`config.mk`:
```
export PLATFORM = ihp-sg13g2
export DESIGN_NAME = pipelined_adder
export DESIGN_NICKNAME = d
export VERILOG_FILES = /design/src/rtl/pipelined_adder.sv
export SDC_FILE = /design/constraint.sdc
export NUM_CORES = 1
export LEC_CHECK = 0
export BUFFER_PORTS_ARGS = -buffer_cell sg13g2_buf_2
export CAP_MARGIN = 10
export CORE_MARGIN = 20
export CORE_UTILIZATION = 45
export CTS_BUF_LIST = sg13g2_buf_4
export CTS_CLUSTER_SIZE = 8
export DETAILED_ROUTE_END_ITERATION = 12
export PLACE_DENSITY = 0.65
export SLEW_MARGIN = 25
export SYNTH_ARGS = -nofsm -noshare
export SYNTH_HDL_FRONTEND = slang
export SYNTH_SLANG_ARGS = --single-unit
```
`constraint.sdc`:
```
create_clock -name clock -period 1.3 [get_ports clock]
set_clock_uncertainty 0.15 [all_clocks]
set_input_delay 0.13 -clock clock [delete_from_list [all_inputs] [get_ports clock]]
set_output_delay 0.13 -clock clock [all_outputs]
set_load 0.02 [all_outputs]
```
`src/rtl/pipelined_adder.sv`:
```
// rtl/pipelined_adder.sv - pipelined ripple-chunk adder/subtractor with valid/ready handshake
//
// Ports:
//   clock, reset      rising-edge clock, synchronous active-high reset
//   in_a, in_b        operands (WIDTH bits)
//   in_cin            carry-in, ignored when in_sub=1
//   in_sub            0: A+B+cin, 1: A-B (A+~B+1)
//   in_valid/in_ready input handshake; in_ready is the global advance signal
//   out_sum           result modulo 2^WIDTH
//   out_cout          carry out of the MSB (subtract: 1 = no borrow)
//   out_ovf           signed two's-complement overflow
//   out_valid/out_ready output handshake
//
// Stage k adds chunk k-1 (C = WIDTH/STAGES bits) using the carry registered by
// the previous stage. Operands ride along the pipe so later stages see the
// bits they still have to add; finished sum chunks ride along as well.

module pipelined_adder #(
  parameter int WIDTH  = 8,
  parameter int STAGES = 2
) (
  input  logic             clock,
  input  logic             reset,
  input  logic [WIDTH-1:0] in_a,
  input  logic [WIDTH-1:0] in_b,
  input  logic             in_cin,
  input  logic             in_sub,
  input  logic             in_valid,
  output logic             in_ready,
  output logic [WIDTH-1:0] out_sum,
  output logic             out_cout,
  output logic             out_ovf,
  output logic             out_valid,
  input  logic             out_ready
);

  localparam int C = WIDTH / STAGES;

  logic              advance;

  logic [STAGES-1:0] vld_q, vld_d;
  logic [WIDTH-1:0]  a_q   [STAGES];
  logic [WIDTH-1:0]  a_d   [STAGES];
  logic [WIDTH-1:0]  b_q   [STAGES];
  logic [WIDTH-1:0]  b_d   [STAGES];
  logic [WIDTH-1:0]  sum_q [STAGES];
  logic [WIDTH-1:0]  sum_d [STAGES];
  logic              cy_q  [STAGES];
  logic              cy_d  [STAGES];

  // Carry into each stage's chunk: from the input for stage 1, else the
  // carry registered by the stage before it.
  logic              cy_in [STAGES];
  logic [WIDTH-1:0]  sum_in [STAGES];
  logic [C:0]        chunk [STAGES];

  // The whole pipe moves together; an empty output slot or an accepting
  // consumer lets every stage shift.
  assign advance  = !vld_q[STAGES-1] | out_ready;
  assign in_ready = advance;

  always_comb begin
    // Stage 1 sources come straight from the input port; B is inverted here
    // for subtraction so every later stage is a plain adder.
    vld_d[0]  = in_valid;
    a_d[0]    = in_a;
    b_d[0]    = in_sub ? ~in_b : in_b;
    cy_in[0]  = in_sub ? 1'b1 : in_cin;
    sum_in[0] = '0;
    for (int i = 1; i < STAGES; i++) begin
      vld_d[i]  = vld_q[i-1];
      a_d[i]    = a_q[i-1];
      b_d[i]    = b_q[i-1];
      cy_in[i]  = cy_q[i-1];
      sum_in[i] = sum_q[i-1];
    end
    for (int i = 0; i < STAGES; i++) begin
      chunk[i] = {1'b0, a_d[i][i*C +: C]} + {1'b0, b_d[i][i*C +: C]} + {{C{1'b0}}, cy_in[i]};
      sum_d[i] = sum_in[i];
      sum_d[i][i*C +: C] = chunk[i][C-1:0];
      cy_d[i]  = chunk[i][C];
    end
  end

  always_ff @(posedge clock) begin
    if (reset) begin
      vld_q <= '0;
      for (int i = 0; i < STAGES; i++) begin
        a_q[i]   <= '0;
        b_q[i]   <= '0;
        sum_q[i] <= '0;
        cy_q[i]  <= 1'b0;
      end
    end else if (advance) begin
      vld_q <= vld_d;
      for (int i = 0; i < STAGES; i++) begin
        a_q[i]   <= a_d[i];
        b_q[i]   <= b_d[i];
        sum_q[i] <= sum_d[i];
        cy_q[i]  <= cy_d[i];
      end
    end
  end

  assign out_valid = vld_q[STAGES-1];
  assign out_sum   = sum_q[STAGES-1];
  assign out_cout  = cy_q[STAGES-1];
  // Overflow: operands (after optional inversion) agree in sign but the
  // result does not. Cleared registers give 0 here after reset.
  assign out_ovf   = (a_q[STAGES-1][WIDTH-1] == b_q[STAGES-1][WIDTH-1]) &
                     (sum_q[STAGES-1][WIDTH-1] != a_q[STAGES-1][WIDTH-1]);

endmodule

```
==> impl_metrics.ini, run 1 <==
[hold_path]
hold_path_class = input pin to flop

[place]
routabilityCongestion = 0.486
dp_hpwl_mm = 4.16
dp_slack_ps = 78.4
numPlacedInstances = 243
place_area_um2 = 3200
io_buffers = 33

[timing]
relSlewSlack_pct = 93.2
hold_viol_final = 0
setup_viol = 0
hold_slack_ps = 9.89
rsz0062_at_grt = no
finalCritPeriodShare_pct = 91.6
period_needed_ps = 1190
tightest_slew_ps = 170
drv_slew = 0
fmaxAchievable_mhz = 840
drv_fanout = 0
tns_ps = 0
postLayoutSetupSlackWorst_ps = 109

[synth]
yosysUniqueCellTypes = 21
syn_inst = 182
synth_top_cell_area_share_pct = 46.6
synth_area_leaders = dfrbpq_1, nand2_1, a21oi_1, xnor2_1, nor2_1
ys_ff_latch = 26
syn_avg_cell_area_um2 = 15.0
synth.largest_area_cell = dfrbpq_1
ys.warnings.count = 1
ys_seq_area_share_pct = 46.6
syn_area_um2 = 2730

[die]
coreArea_um2 = 5550
nWellTaps = 0
die_h_um = 118
rows = 19
ios = 34
initial_core_util_pct = 49.2
dieArea_um2 = 13900
die_width_um = 118

[power_and_ir_drop]
peakVddDrop_mv = 4.27
cellLeakagePower_nw = 148
p_per_area_nw_per_um2 = 527
total_power_mw = 1.80

[final_layout]
drive_gt1_share_pct = 16.6
final_nets = 281
antenna_cells = 0
post-route-cell-area_um2 = 3410
layoutNonFillerInstCount = 259
final_core_util_pct = 61.5
area_growth_pct = 25.0

[worst_setup_path]
reg2reg_to = sum_q[0][15]
rrSetupSlack_ps = 110
ff2ff_path_depth = 6
cp-start-kind = flop
r2r-start = b_q[0][4]
required_ps = 1200
critPathSlowestCell = dfrbpq_1
cp_max_fo = 4
arrival_ps = 1090
crit_end = sum_q[0][15]
worst_setup_path_end_kind = flop
worstSetupPathType = flop to flop
critPathMaxStageDelay_ps = 210
crit_chain = o21ai_1 -> a21o_1 -> nand2_1 -> a21oi_2 -> nor3_1 -> nor3_1
crit_top_cell = nor3_1
startpoint = b_q[0][4]

[cts]
cts.sink_count = 26
numCtsBuffers = 5
cts.path.max_buffers = 2
h-tree-depth = 2
clk_pin_slew_ps = 50
insertion_delay_ps = 200
cts_tree = done
root_buffer = buf_4

[detailed_routing]
via_per_inst = 5.34
wl_per_cell_um = 19.7
wirelength_mm = 5.11
vias = 1382
final_antenna_net_count = 0
drc = 0
drt_iter0_drc = 45
dr.pass1.iters = 4

[global_route]
antenna_found_initial = 0
grt_pass1_wl_mm = 8.59
grt_remaining_overflow = 0
grt_max_degree = 9
first_global_vias = 1438
grt_use_total_pct = 5.54

[run_status]
status = finished, final reports clean

[job]
cap_violations = 0
-- placed cells by master (no fill, tap or decap) --
master,synthesis,routed
dfrbpq_1,26,26
nor2_1,17,17
and3_1,1,1
dlygate4sd3_1,0,6
a221oi_1,1,1
xnor2_1,14,14
tiehi,1,26
a22oi_1,3,3
buf_4,0,5
nand3b_1,1,1
buf_1,7,13
nor3_1,12,12
nor2b_1,2,2
inv_1,8,10
a21oi_2,0,1
a21oi_1,24,23
nor4_1,2,2
a21o_1,2,2
nor2b_2,2,2
xor2_1,7,7
o21ai_1,12,12
nand2_1,35,35
nand2b_1,3,3
buf_2,0,35
-- what timing repair did --
action | 4_1_cts | 5_1_grt
endpoints found under the setup margin | 0 | 2
gates resized for setup | 0 | 1
hold buffers | 6 | 0
endpoints found under the hold margin | 9 | 0
setup buffers | 0 | 3
-- metal layers --
metal / vias up / GRT usage [%] / wire [um]
Metal5: - / 0 / 0
Metal4: 0 / 0 / 97
Metal3: 22 / 7.73 / 2070
Metal2: 611 / 15.5 / 2940
Metal1: 749 / - / -
-- sequential cells by signal, indices dropped and copies added (netlist names) --
name / flops
sum_q: 12
b_q: 5
a_q: 5
cy_q: 2
vld_q: 2
-- cell usage after synthesis (all sizes together) --
master,instances
nor4,2
buf,9
inv,8
xnor2,14
nand2b,3
tiehi,1
a21o,2
a221oi,1
a21oi,24
o21ai,12
and3,1
a22oi,3
nand3b,1
nand2,35
nor2,17
dfrbpq,26
xor2,7
nor3,12
nor2b,4
-- layout make-up --
class	count	area [um^2]
Clock buffer	5	72.6
Timing Repair Buffer	54	510
Inverter	8	43.5
Fill cell	316	2140
Multi-Input combinational cell	138	1310
Sequential cell	26	1270
Tie cell	26	189
Clock inverter	2	10.9
-- worst max-delay path: cells and delay by family (launching register included) --
| kind | cells | cell delay [ps] |
|---|---|---|
| AOI/OAI and AO/OA | 3 | 400 |
| DFF | 1 | 210 |
| and+or+nand+nor | 3 | 290 |
-- cell families after synthesis --
family	Yosys count	synth area share [%]
flip-flops	26	46.6
buffers and inverters	17	5.18
AO/OA/AOI/OAI	42	14.6
other	1	0.266
XOR/XNOR	21	11.2
AND/OR/NAND/NOR	75	22.1
-- where the power goes --
part           internal (mW)  switching [mW]
combinational          0.130           0.149
clock                  0.147           0.167
sequential              1.17          0.0340
total                   1.45           0.350
-- worst min path at each step --
| stage | to | slack [ps] | cells past startpoint | startpoint |
|---|---|---|---|---|
| 2_1_floorplan | b_q[0][4] | 40 | 1 | reset |
| 3_3_place_gp | vld_q[1] | 120 | 2 | vld_q[0] |
| 3_5_place_dp | vld_q[1] | 130 | 2 | vld_q[0] |
| 4_1_cts | b_q[0][7] | 3 | 4 | in_b[7] |
| 5_1_grt | b_q[0][7] | 4 | 4 | in_b[7] |
| 6_report | b_q[0][7] | 10 | 4 | in_b[7] |
Power figures use the tool's default switching activity.
==> run 2: changes to the inputs <==
HOLD_SLACK_MARGIN = 0.12   (was default)
PLACE_DENSITY = default   (was 0.65)
PLACE_DENSITY_LB_ADDON = 0.1   (was default)
==> impl_metrics.ini, run 2 (synthesis results as in run 1) <==
[worst_setup_path]
required_ps = 1210
crit_end = b_q[0][7]
critPathMaxStageDelay_ps = 370
rrSetupSlack_ps = 70
arrival_ps = 1150
cp-start-kind = input pin
cp_num_cells = 6
cp_num_buf_inv = 3
ff2ff_path_depth = 4
path_delay_family = buffers and inverters
r2r-start = vld_q[1]
reg2reg_to = vld_q[1]
worstSetupPathType = input pin to flop
cp_max_fo = 1
crit_chain = dlygate4sd3_1 -> buf_2 -> xor2_1 -> nor2_1 -> dlygate4sd3_1 -> nor3_1
crit_top_cell = dlygate4sd3_1
critPathSlowestCell = dlygate4sd3_1
worst_setup_path_end_kind = flop
startpoint = in_b[7]

[run_status]
status = finished, final reports clean

[global_route]
first_global_vias = 1459
grt_pass1_wl_mm = 8.47
grt_remaining_overflow = 0
grt_max_degree = 9
grt_use_total_pct = 5.36
antenna_found_initial = 0

[cts]
cts.sink_count = 26
h-tree-depth = 2
clk_pin_slew_ps = 50
cts.path.max_buffers = 2
numCtsBuffers = 5
root_buffer = buf_4
cts_tree = done
insertion_delay_ps = 190

[timing]
tightest_slew_ps = 154
postLayoutSetupSlackWorst_ps = 58.6
period_needed_ps = 1240
drv_fanout = 0
drv_slew = 0
rsz0062_at_grt = no
fmaxAchievable_mhz = 806
hold_viol_final = 0
setup_viol = 0
relSlewSlack_pct = 93.9
finalCritPeriodShare_pct = 95.5
tns_ps = 0

[final_layout]
drive_gt1_share_pct = 16.0
final_common_cell = nand2_1
post-route-cell-area_um2 = 3560
top_register = sum_q
final_nets = 290
area_growth_pct = 30.4
antenna_cells = 0
largest_reg_flops = 12
layoutNonFillerInstCount = 268
final_cell_mix = nand2_1, buf_2, tiehi
reg_top3 = sum_q: 12 flops, a_q: 5 flops, b_q: 5 flops
final_core_util_pct = 64.2
fillCellCount = 305

[power_and_ir_drop]
combPwrFrac_pct = 16.2
seqPwrFrac_pct = 66.2
cellLeakagePower_nw = 142
sw_frac_of_total_pct = 19.6
peakVddDrop_mv = 2.28
switching_power_mw = 0.356
power.share.clock_pct = 17.5
p_per_area_nw_per_um2 = 511
intPower_mw = 1.46

[detailed_routing]
wl_per_cell_um = 19.6
drt_iter0_drc = 51
drc = 0
vias = 1375
wl_metal3_mm = 2.24
via_per_inst = 5.13
drt-metal2-wl_mm = 2.95
dr.pass1.iters = 4
final_antenna_net_count = 0
wl_metal4_um = 48
wirelength_mm = 5.25

[die]
rows = 19
ios = 34
coreArea_um2 = 5550
die_h_um = 118
initial_core_util_pct = 49.2
nWellTaps = 0
die_width_um = 118
dieArea_um2 = 13900

[place]
dp_slack_ps = 115
io_buffers = 33
place_area_um2 = 3220
numPlacedInstances = 244
routabilityCongestion = 0.509
dp_hpwl_mm = 3.98

[hold_path]
hold_path_class = input pin to flop

[job]
cap_violations = 0
==> run 2: cell types whose count changed in the layout (fill, tap and decap cells not counted), sizes merged <==
| cell | change |
|---|---|
| dlygate4sd3 | +9 |
==> run 2: metal layers <==
metal   share of wire [%]  track usage (%)
Metal5                  0                0
Metal4               0.92                0
Metal3                 43             8.32
Metal2                 56             13.8
==> run 2: worst reg2reg max path, stage by stage, from the launching register on <==
cell           delay (ps)
dfrbpq_2              210
nor2b_2               140
inv_2                  90
dlygate4sd3_1         440
a21oi_1                90
==> run 2: power by group through the flow <==
stage / registers [mW] / clock network, mW / logic, mW
after global routing: 1.21 / 0.355 / 0.330
final: 1.20 / 0.319 / 0.295
after floorplan: 1.23 / 0 / 0.162
after detailed placement: 1.22 / 0 / 0.264
after global placement: 1.21 / 0 / 0.256
after CTS: 1.20 / 0.332 / 0.294
==> run 2: layout make-up <==
type / instances / area [um^2] / area share [%]
tie cells: 26 / 189 / 5.30
inverters: 8 / 45.4 / 1.27
multi-input cells: 138 / 1310 / 36.7
clock inverters: 2 / 10.9 / 0.306
flip-flops and latches: 26 / 1280 / 35.8
repair buffers: 63 / 660 / 18.5
clock buffers: 5 / 72.6 / 2.04
==> run 2: how the worst min path moves through the flow <==
| stage | from | end | slack (ps) | cells past startpoint |
|---|---|---|---|---|
| CTS | in_cin | sum_q[0][0] | 130 | 5 |
| floorplan | reset | b_q[0][4] | 40 | 1 |
| global placement | vld_q[0] | vld_q[1] | 130 | 2 |
| detailed placement | vld_q[0] | vld_q[0] | 140 | 2 |
| finish | out_ready | a_q[0][4] | 120 | 5 |
| global route | out_ready | a_q[0][4] | 150 | 5 |
==> run 2: metrics by stage <==
step,total power [mW],hold slack [ps]
6_report,1.82,124
5_1_grt,1.89,145
4_1_cts,1.83,130
3_5_place_dp,1.48,137
3_3_place_gp,1.47,128
2_1_floorplan,1.39,38.7
==> run 2: what timing repair did <==
action,4_1_cts,5_1_grt
hold buffers,15,0
endpoints found under the hold margin,17,0
pin swaps,0,0
gates resized for setup,1,1
setup buffers,0,2
setup endpoints to repair,1,3
==> run 3: changes to the inputs <==
BUFFER_PORTS_ARGS = default   (was -buffer_cell sg13g2_buf_2)
CTS_BUF_LIST = sg13g2_buf_8   (was sg13g2_buf_4)
DONT_BUFFER_PORTS = 1   (was default)
==> impl_metrics.ini, run 3 (synthesis results as in run 1) <==
[run_status]
status = finished, final reports clean

[worst_setup_path]
required_ps = 1140
cp_max_fo = 6
critPathSlowestCell = dlygate4sd3_1
cp-start-kind = input pin
worst_setup_path_end_kind = flop
worstSetupPathType = input pin to flop
arrival_ps = 1060
critPathMaxStageDelay_ps = 390
crit_chain = dlygate4sd3_1 -> nor2b_2 -> buf_1 -> buf_2 -> nor2_1 -> nor3_1

[timing]
hold_viol_final = 0
finalCritPeriodShare_pct = 94.0
tightest_slew_ps = 249
drv_slew = 0
hold_slack_ps = 142
tns_ps = 0
period_needed_ps = 1220
relSlewSlack_pct = 90.1
setup_viol = 0
fmaxAchievable_mhz = 818
rsz0062_at_grt = no
drv_fanout = 0
postLayoutSetupSlackWorst_ps = 78.0

[place]
io_buffers = 0
numPlacedInstances = 209
place_area_um2 = 2900
routabilityCongestion = 0.512
dp_hpwl_mm = 3.70
dp_slack_ps = 110

[global_route]
grt_pass1_wl_mm = 8.47
use_metal4_pct = 0
use_metal2_pct = 14.8
grt.busiest_layer = Metal2
grtUsagemetal3_pct = 7.93
first_global_vias = 1355
antenna_found_initial = 0
grt_remaining_overflow = 0
grt_use_total_pct = 5.46
grt_max_degree = 24

[power_and_ir_drop]
total_power_mw = 1.95
cellLeakagePower_nw = 150
power.share.clock_pct = 24.9
sw_frac_of_total_pct = 18.7
peakVddDrop_mv = 3.01
intPower_mw = 1.58
p_per_area_nw_per_um2 = 575
combPwrFrac_pct = 12.0
seqPwrFrac_pct = 63.1
switching_power_mw = 0.364

[detailed_routing]
via_per_inst = 5.43
wl_per_cell_um = 22.1
vias = 1298
dr.pass1.iters = 4
final_antenna_net_count = 0
drc = 0
drt_iter0_drc = 74
wirelength_mm = 5.29

[final_layout]
post-route-cell-area_um2 = 3390
final_core_util_pct = 61.1
final_nets = 261
final_cell_mix = nand2_1, dfrbpq_1, tiehi
antenna_cells = 0
reg_top3 = sum_q: 12 flops, a_q: 5 flops, b_q: 5 flops
fillCellCount = 318
drive_gt1_share_pct = 6.28
top_register = sum_q
layoutNonFillerInstCount = 239
largest_reg_flops = 12
area_growth_pct = 24.1
final_common_cell = nand2_1

[cts]
clk_pin_slew_ps = 30
cts.path.max_buffers = 2
h-tree-depth = 2
insertion_delay_ps = 140
root_buffer = buf_8
numCtsBuffers = 5
cts_tree = done
cts.sink_count = 26

[job]
cap_violations = 0

[die]
rows = 19
die_h_um = 118
dieArea_um2 = 13900
ios = 34
initial_core_util_pct = 49.2
coreArea_um2 = 5550
die_width_um = 118
nWellTaps = 0

[hold_path]
hold_path_class = flop to flop
==> run 3: cell types whose count changed in the layout (fill, tap and decap cells not counted), sizes merged <==
cell / previous run / this run
buf: 53 / 19
dlygate4sd2: 0 / 1
dlygate4sd3: 15 / 19
==> run 3: what timing repair did <==
action | CTS | global route
setup buffers | 0 | 0
setup endpoints to repair | 0 | 11
hold buffers | 20 | 0
resized for setup | 0 | 7
hold endpoints to repair | 26 | 0
==> run 3: worst paths after layout <==
path	cells after the start	endpoint	start	slack (ps)
worst max-delay path	6	sum_q[0][13]	out_ready	80
worst min-delay path	2	sum_q[0][0]	sum_q[0][0]	140
worst max register to register	6	cy_q[0][1]	b_q[0][4]	110
worst min register to register	2	sum_q[0][0]	sum_q[0][0]	140
==> run 3: per-layer routing <==
layer	vias up	wire, um
Metal1	712	-
Metal2	570	2960
Metal3	16	2260
Metal4	0	70
Metal5	-	0
==> run 3: area by class of cell <==
type	count	area [um^2]	share of cell area (%)
Clock buffer	5	118	3.48
Clock inverter	2	10.9	0.321
Inverter	8	45.4	1.34
Multi-Input combinational cell	138	1310	38.6
Sequential cell	26	1270	37.6
Tie cell	26	189	5.57
Timing Repair Buffer	34	445	13.1
==> run 3: worst max-delay path: cells and delay by family <==
kind / cells / cell delay (ps)
and+or+nand+nor: 3 / 260
buffers and inverters: 3 / 660
==> run 3: power groups by stage <==
stage	Clock [mW]	Combinational (mW)	Sequential, mW
2_1_floorplan	0	0.162	1.23
3_3_place_gp	0	0.172	1.24
3_5_place_dp	0	0.177	1.24
4_1_cts	0.499	0.227	1.23
5_1_grt	0.523	0.264	1.24
6_report	0.484	0.234	1.23
